$ cat config.mk
export PLATFORM = ihp-sg13g2
export DESIGN_NAME = daq_frame_builder
export DESIGN_NICKNAME = d
export VERILOG_FILES = /design/src/rtl/daq_pkg.sv /design/src/rtl/daq_cmd_decode.sv /design/src/rtl/daq_frame_builder.sv
export SDC_FILE = /design/constraint.sdc
export NUM_CORES = 1
export LEC_CHECK = 0
export ABC_CLOCK_PERIOD_IN_PS = 2800
export BUFFER_PORTS_ARGS = -buffer_cell sg13g2_buf_1
export CAP_MARGIN = 10
export CORE_MARGIN = 20
export CORE_UTILIZATION = 55
export DETAILED_ROUTE_END_ITERATION = 10
export PLACE_DENSITY_LB_ADDON = 0.1
export REMOVE_ABC_BUFFERS = 1
export SYNTH_ARGS = -nofsm -noshare
export SYNTH_HDL_FRONTEND = slang
export SYNTH_SLANG_ARGS = --single-unit
$ cat constraint.sdc
create_clock -name bus_clk -period 2.8 [get_ports bus_clk]
set_clock_uncertainty 0.15 [all_clocks]
set_input_delay 0.14 -clock bus_clk [delete_from_list [all_inputs] [get_ports bus_clk]]
set_output_delay 0.14 -clock bus_clk [all_outputs]
set_load 0.03 [all_outputs]
$ cat src/rtl/daq_pkg.sv
// ---------------------------------------------------------------------------
// daq_pkg
//  Shared definitions for the DAQ frame builder and the xillydemo top level:
//  run-control command codes, default frame marker words, the frame builder
//  state encoding and the decoded command-level bundle.
// ---------------------------------------------------------------------------
package daq_pkg;

  // Run-control command bytes written by the host into demoarray[0].
  localparam logic [7:0] CMD_START = 8'hFF;
  localparam logic [7:0] CMD_RESET = 8'hC0;
  localparam logic [7:0] CMD_CLOSE = 8'hC7;

  // Default frame layout.
  localparam int          DAQ_PAYLOAD_WORDS = 24;
  localparam logic [31:0] DAQ_HEAD_WORD     = 32'hAAAA_AAAA;
  localparam logic [31:0] DAQ_TAIL_WORD     = 32'hF0F0_F0F0;

  // Frame builder states.
  typedef enum logic [1:0] {
    ST_IDLE    = 2'd0,
    ST_HEAD    = 2'd1,
    ST_PAYLOAD = 2'd2,
    ST_TAIL    = 2'd3
  } daq_state_e;

  // Decoded command levels. 'close' covers every value that is neither
  // START nor RESET, so an unknown byte lets the current frame finish.
  typedef struct packed {
    logic start;
    logic reset;
    logic close;
  } cmd_lvl_t;

  function automatic cmd_lvl_t decode_cmd(input logic [7:0] cmd);
    cmd_lvl_t lvl;
    lvl.start = (cmd == CMD_START);
    lvl.reset = (cmd == CMD_RESET);
    lvl.close = !lvl.start && !lvl.reset;
    return lvl;
  endfunction

  // Payload word layout: earlier sample in the upper half.
  function automatic logic [31:0] pack_word(input logic [15:0] first_sample,
                                            input logic [15:0] second_sample);
    return {first_sample, second_sample};
  endfunction

endpackage

$ cat src/rtl/daq_cmd_decode.sv
// ---------------------------------------------------------------------------
// daq_cmd_decode
//  Turns the raw command byte into registered start/reset/close levels so
//  the frame builder FSM sees clean single-bit flags from a flop.
// Ports
//  bus_clk  in   clock
//  reset_n  in   asynchronous active-low reset
//  cfg_cmd  in   command byte (demoarray[0])
//  lvl      out  registered command levels
// ---------------------------------------------------------------------------
module daq_cmd_decode
  import daq_pkg::*;
(
  input  logic       bus_clk,
  input  logic       reset_n,
  input  logic [7:0] cfg_cmd,
  output cmd_lvl_t   lvl
);

  cmd_lvl_t lvl_d;
  cmd_lvl_t lvl_q;

  always_comb begin
    lvl_d = decode_cmd(cfg_cmd);
  end

  always_ff @(posedge bus_clk or negedge reset_n) begin
    if (!reset_n) begin
      lvl_q <= '0;
    end else begin
      lvl_q <= lvl_d;
    end
  end

  assign lvl = lvl_q;

endmodule

$ cat src/rtl/daq_frame_builder.sv
// ---------------------------------------------------------------------------
// daq_frame_builder
//  Packs a 16-bit sample stream into 32-bit words and wraps each group of
//  PAYLOAD_WORDS words with a HEAD and TAIL marker, writing the result into
//  the read FIFO behind /dev/xillybus_read_32.
// Ports
//  bus_clk       in   clock
//  reset_n       in   asynchronous active-low reset
//  cfg_cmd       in   run-control command byte
//  sample_data   in   16-bit sample
//  sample_valid  in   sample_data valid
//  sample_ready  out  sample accepted when valid && ready
//  fifo_full     in   FIFO prog_full
//  fifo_din      out  FIFO write data (registered)
//  fifo_wr_en    out  FIFO write strobe (registered)
//  fifo_srst     out  FIFO synchronous reset (registered)
//  running       out  frame in progress (registered)
//  frame_count   out  completed frames, wrapping (registered)
//  overflow      out  sticky: sample offered while FIFO full (registered)
// ---------------------------------------------------------------------------
module daq_frame_builder
  import daq_pkg::*;
#(
  parameter int          PAYLOAD_WORDS = DAQ_PAYLOAD_WORDS,
  parameter logic [31:0] HEAD_WORD     = DAQ_HEAD_WORD,
  parameter logic [31:0] TAIL_WORD     = DAQ_TAIL_WORD
) (
  input  logic        bus_clk,
  input  logic        reset_n,
  input  logic [7:0]  cfg_cmd,
  input  logic [15:0] sample_data,
  input  logic        sample_valid,
  output logic        sample_ready,
  input  logic        fifo_full,
  output logic [31:0] fifo_din,
  output logic        fifo_wr_en,
  output logic        fifo_srst,
  output logic        running,
  output logic [15:0] frame_count,
  output logic        overflow
);

  localparam int CNT_W = (PAYLOAD_WORDS > 1) ? $clog2(PAYLOAD_WORDS) : 1;
  localparam logic [CNT_W-1:0] LAST_WORD = CNT_W'(PAYLOAD_WORDS - 1);

  cmd_lvl_t cmd_lvl;

  daq_cmd_decode u_cmd_decode (
    .bus_clk (bus_clk),
    .reset_n (reset_n),
    .cfg_cmd (cfg_cmd),
    .lvl     (cmd_lvl)
  );

  daq_state_e       state_q, state_d;
  logic [CNT_W-1:0] word_cnt_q, word_cnt_d;
  logic [15:0]      hi_q, hi_d;
  logic             hi_valid_q, hi_valid_d;
  logic [31:0]      din_q, din_d;
  logic             wr_en_q, wr_en_d;
  logic             srst_q, srst_d;
  logic             running_q, running_d;
  logic [15:0]      frame_count_q, frame_count_d;
  logic             overflow_q, overflow_d;
  logic             accept;

  // A pending abort blocks acceptance so no sample is taken into a frame
  // that is about to be thrown away.
  assign sample_ready = (state_q == ST_PAYLOAD) && !fifo_full && !cmd_lvl.reset;
  assign accept       = sample_valid && sample_ready;

  // Next-state and output logic. The abort branch sits outside the state
  // case so it overrides everything, including a TAIL write in the same
  // cycle. HEAD/TAIL simply wait in their state while the FIFO is full, and
  // payload words are only formed on an accepted sample (which already
  // requires !fifo_full), so nothing is ever dropped.
  always_comb begin
    state_d       = state_q;
    word_cnt_d    = word_cnt_q;
    hi_d          = hi_q;
    hi_valid_d    = hi_valid_q;
    din_d         = din_q;
    wr_en_d       = 1'b0;
    srst_d        = 1'b0;
    frame_count_d = frame_count_q;
    overflow_d    = overflow_q | (running_q && sample_valid && fifo_full);

    if (cmd_lvl.reset) begin
      state_d       = ST_IDLE;
      word_cnt_d    = '0;
      hi_d          = '0;
      hi_valid_d    = 1'b0;
      srst_d        = 1'b1;
      frame_count_d = '0;
      overflow_d    = 1'b0;
    end else begin
      unique case (state_q)
        ST_IDLE: begin
          if (cmd_lvl.start) begin
            state_d = ST_HEAD;
          end
        end

        ST_HEAD: begin
          word_cnt_d = '0;
          hi_valid_d = 1'b0;
          if (!fifo_full) begin
            din_d   = HEAD_WORD;
            wr_en_d = 1'b1;
            state_d = ST_PAYLOAD;
          end
        end

        ST_PAYLOAD: begin
          if (accept) begin
            if (!hi_valid_q) begin
              hi_d       = sample_data;
              hi_valid_d = 1'b1;
            end else begin
              hi_valid_d = 1'b0;
              din_d      = pack_word(hi_q, sample_data);
              wr_en_d    = 1'b1;
              if (word_cnt_q == LAST_WORD) begin
                word_cnt_d = '0;
                state_d    = ST_TAIL;
              end else begin
                word_cnt_d = word_cnt_q + 1'b1;
              end
            end
          end
        end

        ST_TAIL: begin
          if (!fifo_full) begin
            din_d         = TAIL_WORD;
            wr_en_d       = 1'b1;
            frame_count_d = frame_count_q + 16'd1;
            state_d       = (cmd_lvl.start && !cmd_lvl.close) ? ST_HEAD : ST_IDLE;
          end
        end

        default: begin
          state_d = ST_IDLE;
        end
      endcase
    end

    // running tracks the state register exactly, one flop later than the
    // decision, just like every other registered output.
    running_d = (state_d != ST_IDLE);
  end

  // State and registered outputs.
  always_ff @(posedge bus_clk or negedge reset_n) begin
    if (!reset_n) begin
      state_q       <= ST_IDLE;
      word_cnt_q    <= '0;
      hi_q          <= '0;
      hi_valid_q    <= 1'b0;
      din_q         <= '0;
      wr_en_q       <= 1'b0;
      srst_q        <= 1'b0;
      running_q     <= 1'b0;
      frame_count_q <= '0;
      overflow_q    <= 1'b0;
    end else begin
      state_q       <= state_d;
      word_cnt_q    <= word_cnt_d;
      hi_q          <= hi_d;
      hi_valid_q    <= hi_valid_d;
      din_q         <= din_d;
      wr_en_q       <= wr_en_d;
      srst_q        <= srst_d;
      running_q     <= running_d;
      frame_count_q <= frame_count_d;
      overflow_q    <= overflow_d;
    end
  end

  assign fifo_din    = din_q;
  assign fifo_wr_en  = wr_en_q;
  assign fifo_srst   = srst_q;
  assign running     = running_q;
  assign frame_count = frame_count_q;
  assign overflow    = overflow_q;

endmodule
==> results by group, run 1 <==
Finish
  – Layout fillers: around 540
  – Final core utilization: 70.3%
  – Area grow syn2layout: 21.6%
  – NumNets Final: 541
  – Share of cells above drive strength 1: slightly above 4%
  – Ant diodes: 0

Logic synthesis
  – Cell accounting for the most synthesized area: dfrbpq_1
  – Synth area leaders: dfrbpq_1 57%, mux2_1 7.0%, o21ai_1 4.3%, a21oi_1 3.6%, nand2_1 3.4%
  – Post-Synthesis Cells: 371
  – Sequential area share after synthesis: a little under three fifths
  – Post-Syn Area: 0.00676 mm^2
  – Ys Warns: 1
  – Register bit total from synthesis: slightly below 80
  – Netlist cell types: 30
  – Avg Cell Area, Syn: 18.2 um^2
  – Area share of the largest cell type after synthesis: between 50% and 60%

STA
  – Max-fanout violation count: 1
  – FMAX: approximately 600 MHz
  – Crit share post-route: about 60%
  – Slew margin rel.: between 80% and 90%
  – Final count of hold timing violations: 0
  – Tmin final: between 1.5 and 2 ns
  – Final setup fails: 0
  – Slew Limit Fails: 0
  – Least-Margin Pin Slew: 0.275 ns
  – Total negative slack: 0 ns
  – RSZ-0062 raised after global routing: no

Hold path
  – Hold Crit Depth: 4
  – Worst hold path type: input pin to flip-flop

CTS
  – Clock root cell: buf_4
  – Post-CTS Setup Bufs: 0
  – H-tree Lvls: 4
  – Hold-fix buffer count after cts: 23
  – Bufs on Longest Clock Path: 2
  – CTS tree: done
  – Num CTS Buffers: 17
  – Worst skew pair latency: around 0.33 ns
  – Clock slew at reported path FFs: 0.03 ns
  – Clk sinks: 79
  – Post-cts resize count: 0

Routing
  – Overall routed net length: 12300 um
  – DR WL/cell: 24.1 um
  – # DRC: 0
  – Pre-antenna DRT Iters: 4
  – Vias: approximately 3000
  – DRT antenna net count: 0
  – Via/cell ratio: 5.81
  – Initial DRC count: between 100 and 150

Die
  – Placeable Area: about 0.012 mm^2
  – Die Span X: 151 um
  – FP Rows: 28
  – Initial Util: ~58%
  – Die Span Y: between 150 and 200 um
  – N_taps: 0
  – IO Count: between 80 and 90
  – Die area: roughly 0.023 mm^2

Setup path
  – WP data required: ~2.9 ns
  – Worst reg2reg path startpoint: state_q[1]
  – Crit. End Element: flip-flop
  – FF-to-FF End: fifo_din[13]
  – Worst setup path class: flip-flop to flip-flop
  – Crit start category: flip-flop
  – Crit-path max FO: 8
  – Setup crit start: state_q[1]
  – Reg2Reg Setup Slack: ~1.1 ns
  – Worst setup path endpoint: fifo_din[13]
  – FF-to-FF path depth: 8
  – WP data arrival: about 1.7 ns

Global route
  – GR Layer Usage Metal3: a little under an eighth
  – Vias in the first global route: ~3000
  – First-pass GRT wire length: between 15000 and 20000 um
  – Initial antenna violation count: 0
  – GRT Util Overall: 7.56%
  – Total grt overflow: 0
  – Largest net degree at the start of global routing: 17
  – Global routing usage on Metal4: less than 1%
  – Metal2 Use GR: approximately a fifth
  – Busiest grt layer: Metal2

Status
  – Outcome: finished, violations left
  – Failing checks: max-fanout violations

Placement
  – Detailed-placement wirelength estimate: roughly 9400 um
  – Gpl congestion: 0.537
  – I/O Buffers: 80

Power
  – VDD IR-drop max: between 3 and 4 mV
  – Cell Pwr Density: approximately 360 mW/mm^2
  – LEAKAGE: about 270 nW

Run
  – Max-cap viol count: 0
cells in the mapped netlist:
cell type,number
buf_8,2
nand2b_1,9
nand3_1,4
o21ai_1,32
nor4_1,8
buf_4,1
a21oi_1,27
nor2b_1,25
mux2_1,26
and3_1,1
nor2b_2,1
or4_1,1
nor3_1,13
nor4_2,1
xnor2_1,2
dfrbpq_1,79
or2_1,2
nand2b_2,1
or3_1,2
inv_1,18
nand2_1,32
a22oi_1,1
nand4_1,7
and2_1,7
buf_1,20
nor2_1,24
buf_2,2
xor2_1,4
a21o_1,8
nand3b_1,11
placed cells by master, fill, tap and decap left out:
cell,count
nand2b_1,9
xor2_1,4
or2_1,2
nor2b_1,25
nor3_1,13
buf_1,124
inv_1,19
buf_2,1
buf_4,1
and2_1,7
a21oi_1,27
or4_1,1
o21ai_1,32
or3_1,2
nor4_2,1
a21o_1,8
and3_1,1
nor2_1,24
nor2b_2,1
nor4_1,8
buf_8,16
nand4_1,7
nand3_1,4
nand3b_1,11
dlygate4sd3_1,23
nand2b_2,1
nand2_1,32
mux2_1,26
xnor2_1,2
a22oi_1,1
dfrbpq_1,79
state kept, by name (all words and copies together), names as in the netlist:
register          flops
fifo_din             32
frame_count          16
hi_q                 16
word_cnt_q            5
u_cmd_decode.lvl      3
state_q               2
fifo_srst             1
fifo_wr_en            1
hi_valid_q            1
overflow              1
running               1
worst max-delay path: stages, from the launching register on:
cell and delay (ns):
dfrbpq_1 0.20, buf_1 0.14, and3_1 0.11, o21ai_1 0.22, buf_1 0.22, buf_1 0.19, buf_1 0.18, nor3_1 0.08
a21oi_1 0.07
routing by layer:
layer   part of all wire [%]  routed length [um]
Metal4                   1.3                 156
Metal2                    55                6820
Metal3                    44                5380
Metal5                     0                   0
cells by family after synthesis:
family / count (synthesis) / synth area share, %
AO/OA/AOI/OAI: 68 / 9.59
XOR/XNOR: 6 / 1.29
buffers and inverters: 43 / 4.78
flip-flops: 79 / 57.3
multiplexers: 26 / 6.98
AND/OR/NAND/NOR: 149 / 20.1
power by group:
group          internal (mW)  switching, mW  total (mW)
sequential              1.78         0.0720        1.85
clock                  0.431          0.282       0.714
combinational          0.190          0.206       0.396
total                   2.40          0.560        2.96
final cells by class:
type | instances | area (um^2) | area share (%)
sequential | 79 | 3870 | 47.1
multi-input combinational | 249 | 2560 | 31.2
timing repair buffer | 148 | 1280 | 15.6
clock buffer | 17 | 392 | 4.77
inverter | 18 | 98.0 | 1.19
clock inverter | 1 | 5.44 | 0.0663
through the flow:
stage                     worst slack (ns)  area (um^2)  cells  total power, mW  hold slack, ns
after floorplan                      0.185         6530    346             2.11          0.0589
after global placement                1.24         7440    471             2.23           0.120
after detailed placement              1.15         7440    471             2.24           0.125
after CTS                             1.14         8210    512             2.97          0.0500
after global routing                  1.02         8210    512             3.06          0.0770
final                                 1.13         8210    512             2.96          0.0666
worst min path at each step:
| stage | from | end | slack [ns] |
|---|---|---|---|
| 2_1_floorplan | cfg_cmd[5] | u_cmd_decode.lvl[1] | 0.06 |
| 3_3_place_gp | fifo_din[26] | fifo_din[26] | 0.12 |
| 3_5_place_dp | fifo_din[26] | fifo_din[26] | 0.13 |
| 4_1_cts | fifo_full | hi_valid_q | 0.05 |
| 5_1_grt | fifo_full | hi_valid_q | 0.08 |
| 6_report | fifo_full | hi_valid_q | 0.07 |
Note: power is estimated with default switching activity, not from simulation.
==> inputs of run 2 (changes only) <==
--- a/config.mk
+++ b/config.mk
@@ -5,7 +5,7 @@
 export SDC_FILE = /design/constraint.sdc
 export NUM_CORES = 1
 export LEC_CHECK = 0
-export ABC_CLOCK_PERIOD_IN_PS = 2800
+export ABC_CLOCK_PERIOD_IN_PS = 1700
 export BUFFER_PORTS_ARGS = -buffer_cell sg13g2_buf_1
 export CAP_MARGIN = 10
 export CORE_MARGIN = 20
==> constraint.sdc (replaced) <==
create_clock -name bus_clk -period 1.7 [get_ports bus_clk]
set_clock_uncertainty 0.15 [all_clocks]
set_input_delay 0.085 -clock bus_clk [delete_from_list [all_inputs] [get_ports bus_clk]]
set_output_delay 0.085 -clock bus_clk [all_outputs]
set_load 0.03 [all_outputs]
==> run 2 against run 1 <==
Net effect: the run still ends with max-fanout violations unresolved; non-clock buffer count is 6 higher; combinational power is 67% higher; largest cell class unchanged; utilization rose by 0.48 points; fmax increased by 13%; flip-flop and latch count unchanged; critical path type unchanged.
==> results by group, run 2 (synthesized netlist as in run 1, its figures left out) <==
Status
  – Outcome: finished, violations left
  – Failing checks: max-fanout violations

Setup path
  – CP peak stage delay: roughly 0.26 ns
  – Worst reg2reg path startpoint: state_q[1]
  – Setup crit start: state_q[1]
  – Slowest CP cell: dfrbpq_1
  – Worst setup path endpoint: frame_count[13]
  – CP bufs+invs: 1
  – Worst-path cell chain: nand3b_1, and2_1, buf_1, nor4_1, mux2_1
  – Crit-path max FO: 8
  – Reg2Reg Setup Slack: 0.22 ns
  – Largest delay share family, worst path: simple AND/OR/NAND/NOR gates
  – WP data arrival: between 1.5 and 2 ns
  – FF-to-FF End: frame_count[13]
  – Crit path depth: 5
  – WP data required: 1.76 ns
  – Crit. End Element: flip-flop
  – Crit start category: flip-flop
  – FF-to-FF path depth: 5
  – Worst setup path class: flip-flop to flip-flop

Routing
  – Vias: around 3000
  – Via/cell ratio: about 5.7
  – Overall routed net length: around 12000 um
  – Initial DRC count: around 170
  – # DRC: 0
  – Metal2 Routed Length: between 6000 and 7000 um
  – DRT antenna net count: 0
  – Top Layer Used: Metal4
  – Pre-antenna DRT Iters: 6
  – Metal4 WL post-DR: 113 um
  – Metal3 routed WL: about 5600 um
  – DR WL/cell: about 24 um

STA
  – Tmin final: between 1 and 1.5 ns
  – Slew Limit Fails: 0
  – Total negative slack: 0 ns
  – Slew margin rel.: between 80 and 90%
  – Final setup fails: 0
  – Hold_ws: about 0.13 ns
  – Crit share post-route: a little under 90%
  – Least-Margin Pin Slew: about 0.28 ns
  – RSZ-0062 raised after global routing: no
  – FMAX: between 600 and 700 MHz
  – Final count of hold timing violations: 0
  – Max-fanout violation count: 1

CTS
  – Worst skew pair latency: 0.33 ns
  – H-tree Lvls: 4
  – Bufs on Longest Clock Path: 2
  – Clock root cell: buf_4
  – CTS tree: done
  – Post-cts resize count: 0
  – Num CTS Buffers: 17
  – Clk sinks: 79
  – Clock slew at reported path FFs: roughly 0.030 ns

Hold path
  – Worst hold path type: flip-flop to flip-flop
  – Hold Crit Depth: 2

Run
  – Max-cap viol count: 0

Finish
  – Share of cells above drive strength 1: around 4.4%
  – NumNets Final: approximately 550
  – Commonest non-fill, non-tap cell in the layout: buf_1
  – Final core utilization: between 70% and 80%
  – Ant diodes: 0
  – Area grow syn2layout: 22.4%
  – Most frequent cells in the layout: 127 x buf_1, 79 x dfrbpq_1, 32 x nand2_1, 32 x o21ai_1, 27 x a21oi_1
  – Non-filler cells, final: 518
  – Max FFs per register: 32

Global route
  – Total grt overflow: 0
  – First-pass GRT wire length: just under 20000 um
  – GRT Util Overall: between 7 and 8%
  – Vias in the first global route: 3132
  – Largest net degree at the start of global routing: 17
  – Initial antenna violation count: 0

Die
  – Die Span Y: 151 um
  – Die area: between 0.02 and 0.025 mm^2
  – Die Span X: roughly 150 um
  – FP Rows: 28
  – IO Count: between 80 and 90
  – Placeable Area: 0.0117 mm^2
  – Initial Util: between 50% and 60%
  – N_taps: 0

Placement
  – DP Cell Count: around 480
  – Detailed-placement wirelength estimate: 9410 um
  – Gpl congestion: between 0.5 and 0.6
  – I/O Buffers: 80

Power
  – LEAKAGE: 262 nW
  – VDD IR-drop max: slightly above 10 mV
  – Cell Pwr Density: between 500 and 600 mW/mm^2
[run 2: cell count changes in the layout (fill, tap and decap cells not counted)]
cell,change
dlygate4sd3_1,+1
buf_1,+3
buf_2,+2
[run 2: timing repair]
action / 4_1_cts / 5_1_grt
setup buffers: 0 / 0
hold buffers: 24 / 0
endpoints found under the hold margin: 41 / 0
[run 2: stage by stage]
stage | power [mW] | setup slack (ns) | area, um^2
after global placement | 3.68 | 0.274 | 7480
after detailed placement | 3.70 | 0.243 | 7480
after CTS | 4.90 | 0.218 | 8270
final | 4.87 | 0.218 | 8270
after global routing | 5.05 | 0.0976 | 8270
after floorplan | 3.47 | -0.915 | 6530
[run 2: worst min-delay path by stage]
stage                      start             endpoint  slack (ns)
floorplan             cfg_cmd[5]  u_cmd_decode.lvl[1]       0.004
global placement      cfg_cmd[5]  u_cmd_decode.lvl[1]        0.09
finish              fifo_din[10]         fifo_din[10]        0.13
CTS                 fifo_din[26]         fifo_din[26]        0.13
global route        fifo_din[22]         fifo_din[22]        0.15
detailed placement    cfg_cmd[4]  u_cmd_decode.lvl[1]        0.09
[run 2: area by class of cell]
type,count,area [um^2]
Clock buffer,17,392
Inverter,18,98.0
Clock inverter,1,5.44
Timing Repair Buffer,154,1340
Sequential cell,79,3870
Multi-Input combinational cell,249,2560
Fill cell,555,3420
[run 2: power breakdown]
part	internal [mW]	total, mW	switching (mW)
Combinational	0.317	0.661	0.344
Sequential	2.93	3.04	0.115
Clock	0.710	1.17	0.461
[run 2: metal layers]
metal	global-route usage (%)	up-vias
Metal1	-	1618
Metal2	19.5	1328
Metal3	12.0	28
Metal4	0.0411	0
Metal5	0	-
[run 2: worst min-delay path, cell delays in order (launching register included)]
cell and delay (ns):
dfrbpq_1 0.17, nand2_1 0.03, o21ai_1 0.04
==> inputs of run 3 (changes only) <==
--- a/config.mk
+++ b/config.mk
@@ -5,7 +5,7 @@
 export SDC_FILE = /design/constraint.sdc
 export NUM_CORES = 1
 export LEC_CHECK = 0
-export ABC_CLOCK_PERIOD_IN_PS = 1700
+export ABC_CLOCK_PERIOD_IN_PS = 1500
 export BUFFER_PORTS_ARGS = -buffer_cell sg13g2_buf_1
 export CAP_MARGIN = 10
 export CORE_MARGIN = 20
==> constraint.sdc (replaced) <==
create_clock -name bus_clk -period 1.5 [get_ports bus_clk]
set_clock_uncertainty 0.15 [all_clocks]
set_input_delay 0.075 -clock bus_clk [delete_from_list [all_inputs] [get_ports bus_clk]]
set_output_delay 0.075 -clock bus_clk [all_outputs]
set_load 0.03 [all_outputs]
==> run 3 against run 2 <==
Net effect: global-route usage down 0.072 points; the flow still finishes with violations (max-fanout violations); sequential share of layout area down 0.14 points; combinational power up 13%.
==> results by group, run 3 (synthesized netlist as in run 1, its figures left out) <==
Status
  – Outcome: finished, violations left
  – Failing checks: max-fanout violations

Power
  – Total power: around 5.5 mW
  – Psw: 1.03 mW
  – Internal power: approximately 4.5 mW
  – LEAKAGE: roughly 270 nW
  – VDD IR-drop max: 12.8 mV
  – Switching share of power: a little under a fifth
  – Clock share of power: around a quarter
  – Seq pwr share: a little over three fifths
  – Comb pwr share: 13.6%
  – Cell Pwr Density: roughly 670 mW/mm^2

Setup path
  – Worst setup path class: flip-flop to flip-flop
  – Slowest CP cell: dfrbpq_1
  – CP peak stage delay: around 0.21 ns
  – CP bufs+invs: 3
  – Largest delay share family, worst path: buffers and inverters
  – Worst-path cell chain: buf_1, and3_1, o21ai_1, buf_1, buf_1, nand2_1, o21ai_1
  – WP data required: 1.56 ns
  – Crit start category: flip-flop
  – Crit-path max FO: 8
  – Crit. End Element: flip-flop
  – Most frequent CP cell: buf_1
  – WP data arrival: about 1.4 ns

STA
  – Slew margin rel.: between 80% and 90%
  – Hold_ws: about 0.13 ns
  – Final setup margin: roughly 0.12 ns
  – FMAX: approximately 730 MHz
  – Final setup fails: 0
  – Max-fanout violation count: 1
  – RSZ-0062 raised after global routing: no
  – Final count of hold timing violations: 0
  – Least-Margin Pin Slew: between 0.2 and 0.3 ns
  – Total negative slack: 0 ns
  – Slew Limit Fails: 0
  – Crit share post-route: 91.9%
  – Tmin final: approximately 1.4 ns

Finish
  – Layout fillers: 536
  – Most frequent cells in the layout: 121 x buf_1, 79 x dfrbpq_1, 32 x nand2_1, 32 x o21ai_1, 27 x a21oi_1
  – Area grow syn2layout: 22.8%
  – Final core utilization: between 70% and 80%
  – Ant diodes: 0
  – Commonest non-fill, non-tap cell in the layout: buf_1
  – Share of cells above drive strength 1: between 5 and 6%
  – Final instance area: 0.00829 mm^2
  – NumNets Final: around 550
  – Max FFs per register: 32
  – Non-filler cells, final: 517

Routing
  – # DRC: 0
  – Via/cell ratio: approximately 5.7
  – Vias: slightly below 3000
  – Pre-antenna DRT Iters: 5
  – DRT antenna net count: 0
  – DR WL/cell: roughly 23 um
  – Overall routed net length: ~12000 um
  – Initial DRC count: around 90

Global route
  – Initial antenna violation count: 0
  – Total grt overflow: 0
  – Vias in the first global route: about 3200
  – Largest net degree at the start of global routing: 17
  – GRT Util Overall: 7.61%
  – First-pass GRT wire length: approximately 20000 um

Die
  – Die area: 0.0227 mm^2
  – Die Span Y: roughly 150 um
  – Placeable Area: approximately 0.012 mm^2
  – Initial Util: 57.8%
  – Die Span X: 151 um
  – FP Rows: 28
  – N_taps: 0
  – IO Count: 81

CTS
  – Clock root cell: buf_4
  – Clock slew at reported path FFs: around 0.03 ns
  – Num CTS Buffers: 17
  – H-tree Lvls: 4
  – CTS tree: done
  – Clk sinks: 79
  – Bufs on Longest Clock Path: 2
  – Worst skew pair latency: 0.33 ns

Run
  – Max-cap viol count: 0

Placement
  – Place WS: ~0.14 ns
  – Detailed-placement wirelength estimate: between 9000 and 10000 um
  – I/O Buffers: 80
  – Gpl congestion: ~0.54
  – DP Cell Count: around 480
  – Placed Area: ~0.0075 mm^2

Hold path
  – Worst hold path type: flip-flop to flip-flop
## run 3: cell count changes in the layout (fill, tap and decap cells not counted), sizes merged
| cell | change |
|---|---|
| dlygate4sd3 | -1 |
## run 3: final cells by class
| class | count | area [um^2] | area share (%) |
|---|---|---|---|
| Clock buffer | 17 | 392 | 4.73 |
| Clock inverter | 1 | 5.44 | 0.0656 |
| Inverter | 18 | 98.0 | 1.18 |
| Sequential cell | 79 | 3870 | 46.7 |
| Timing Repair Buffer | 153 | 1370 | 16.5 |
| Multi-Input combinational cell | 249 | 2560 | 30.9 |
## run 3: path summary, 6_finish.rpt
path / slack (ns) / startpoint / end / cells after the start
max: 0.12 / state_q[1] / fifo_din[6] / 7
min: 0.13 / fifo_din[20] / fifo_din[20] / 2
max reg2reg: 0.12 / state_q[1] / fifo_din[6] / 7
min reg2reg: 0.13 / fifo_din[20] / fifo_din[20] / 2
max in group asynchronous: 0.48 / reset_n / fifo_din[19] / 4
min in group asynchronous: 0.28 / reset_n / frame_count[11] / 2
## run 3: what timing repair did
action	4_1_cts	5_1_grt
resized for setup	0	0
endpoints found under the hold margin	45	0
setup buffers	0	0
hold buffers	23	0
## run 3: metal layers
metal / wire length (um) / share of wire [%] / track usage, % / vias up
Metal5: 16 / 0.13 / 0 / -
Metal4: 158 / 1.3 / 0 / 3
Metal3: 5390 / 45 / 12.0 / 43
Metal2: 6440 / 54 / 19.3 / 1301
Metal1: - / - / - / 1613
## run 3: tightest hold or removal path, stage by stage, from the launching register on
cell      delay, ns
dfrbpq_1       0.18
nand2_1        0.03
o21ai_1        0.04
## run 3: power by group through the flow
stage / logic, mW / clock network [mW] / registers (mW)
after floorplan: 0.360 / 0 / 3.58
after global placement: 0.703 / 0 / 3.47
after detailed placement: 0.721 / 0 / 3.48
after CTS: 0.758 / 1.35 / 3.45
after global routing: 0.825 / 1.42 / 3.48
final: 0.748 / 1.32 / 3.45
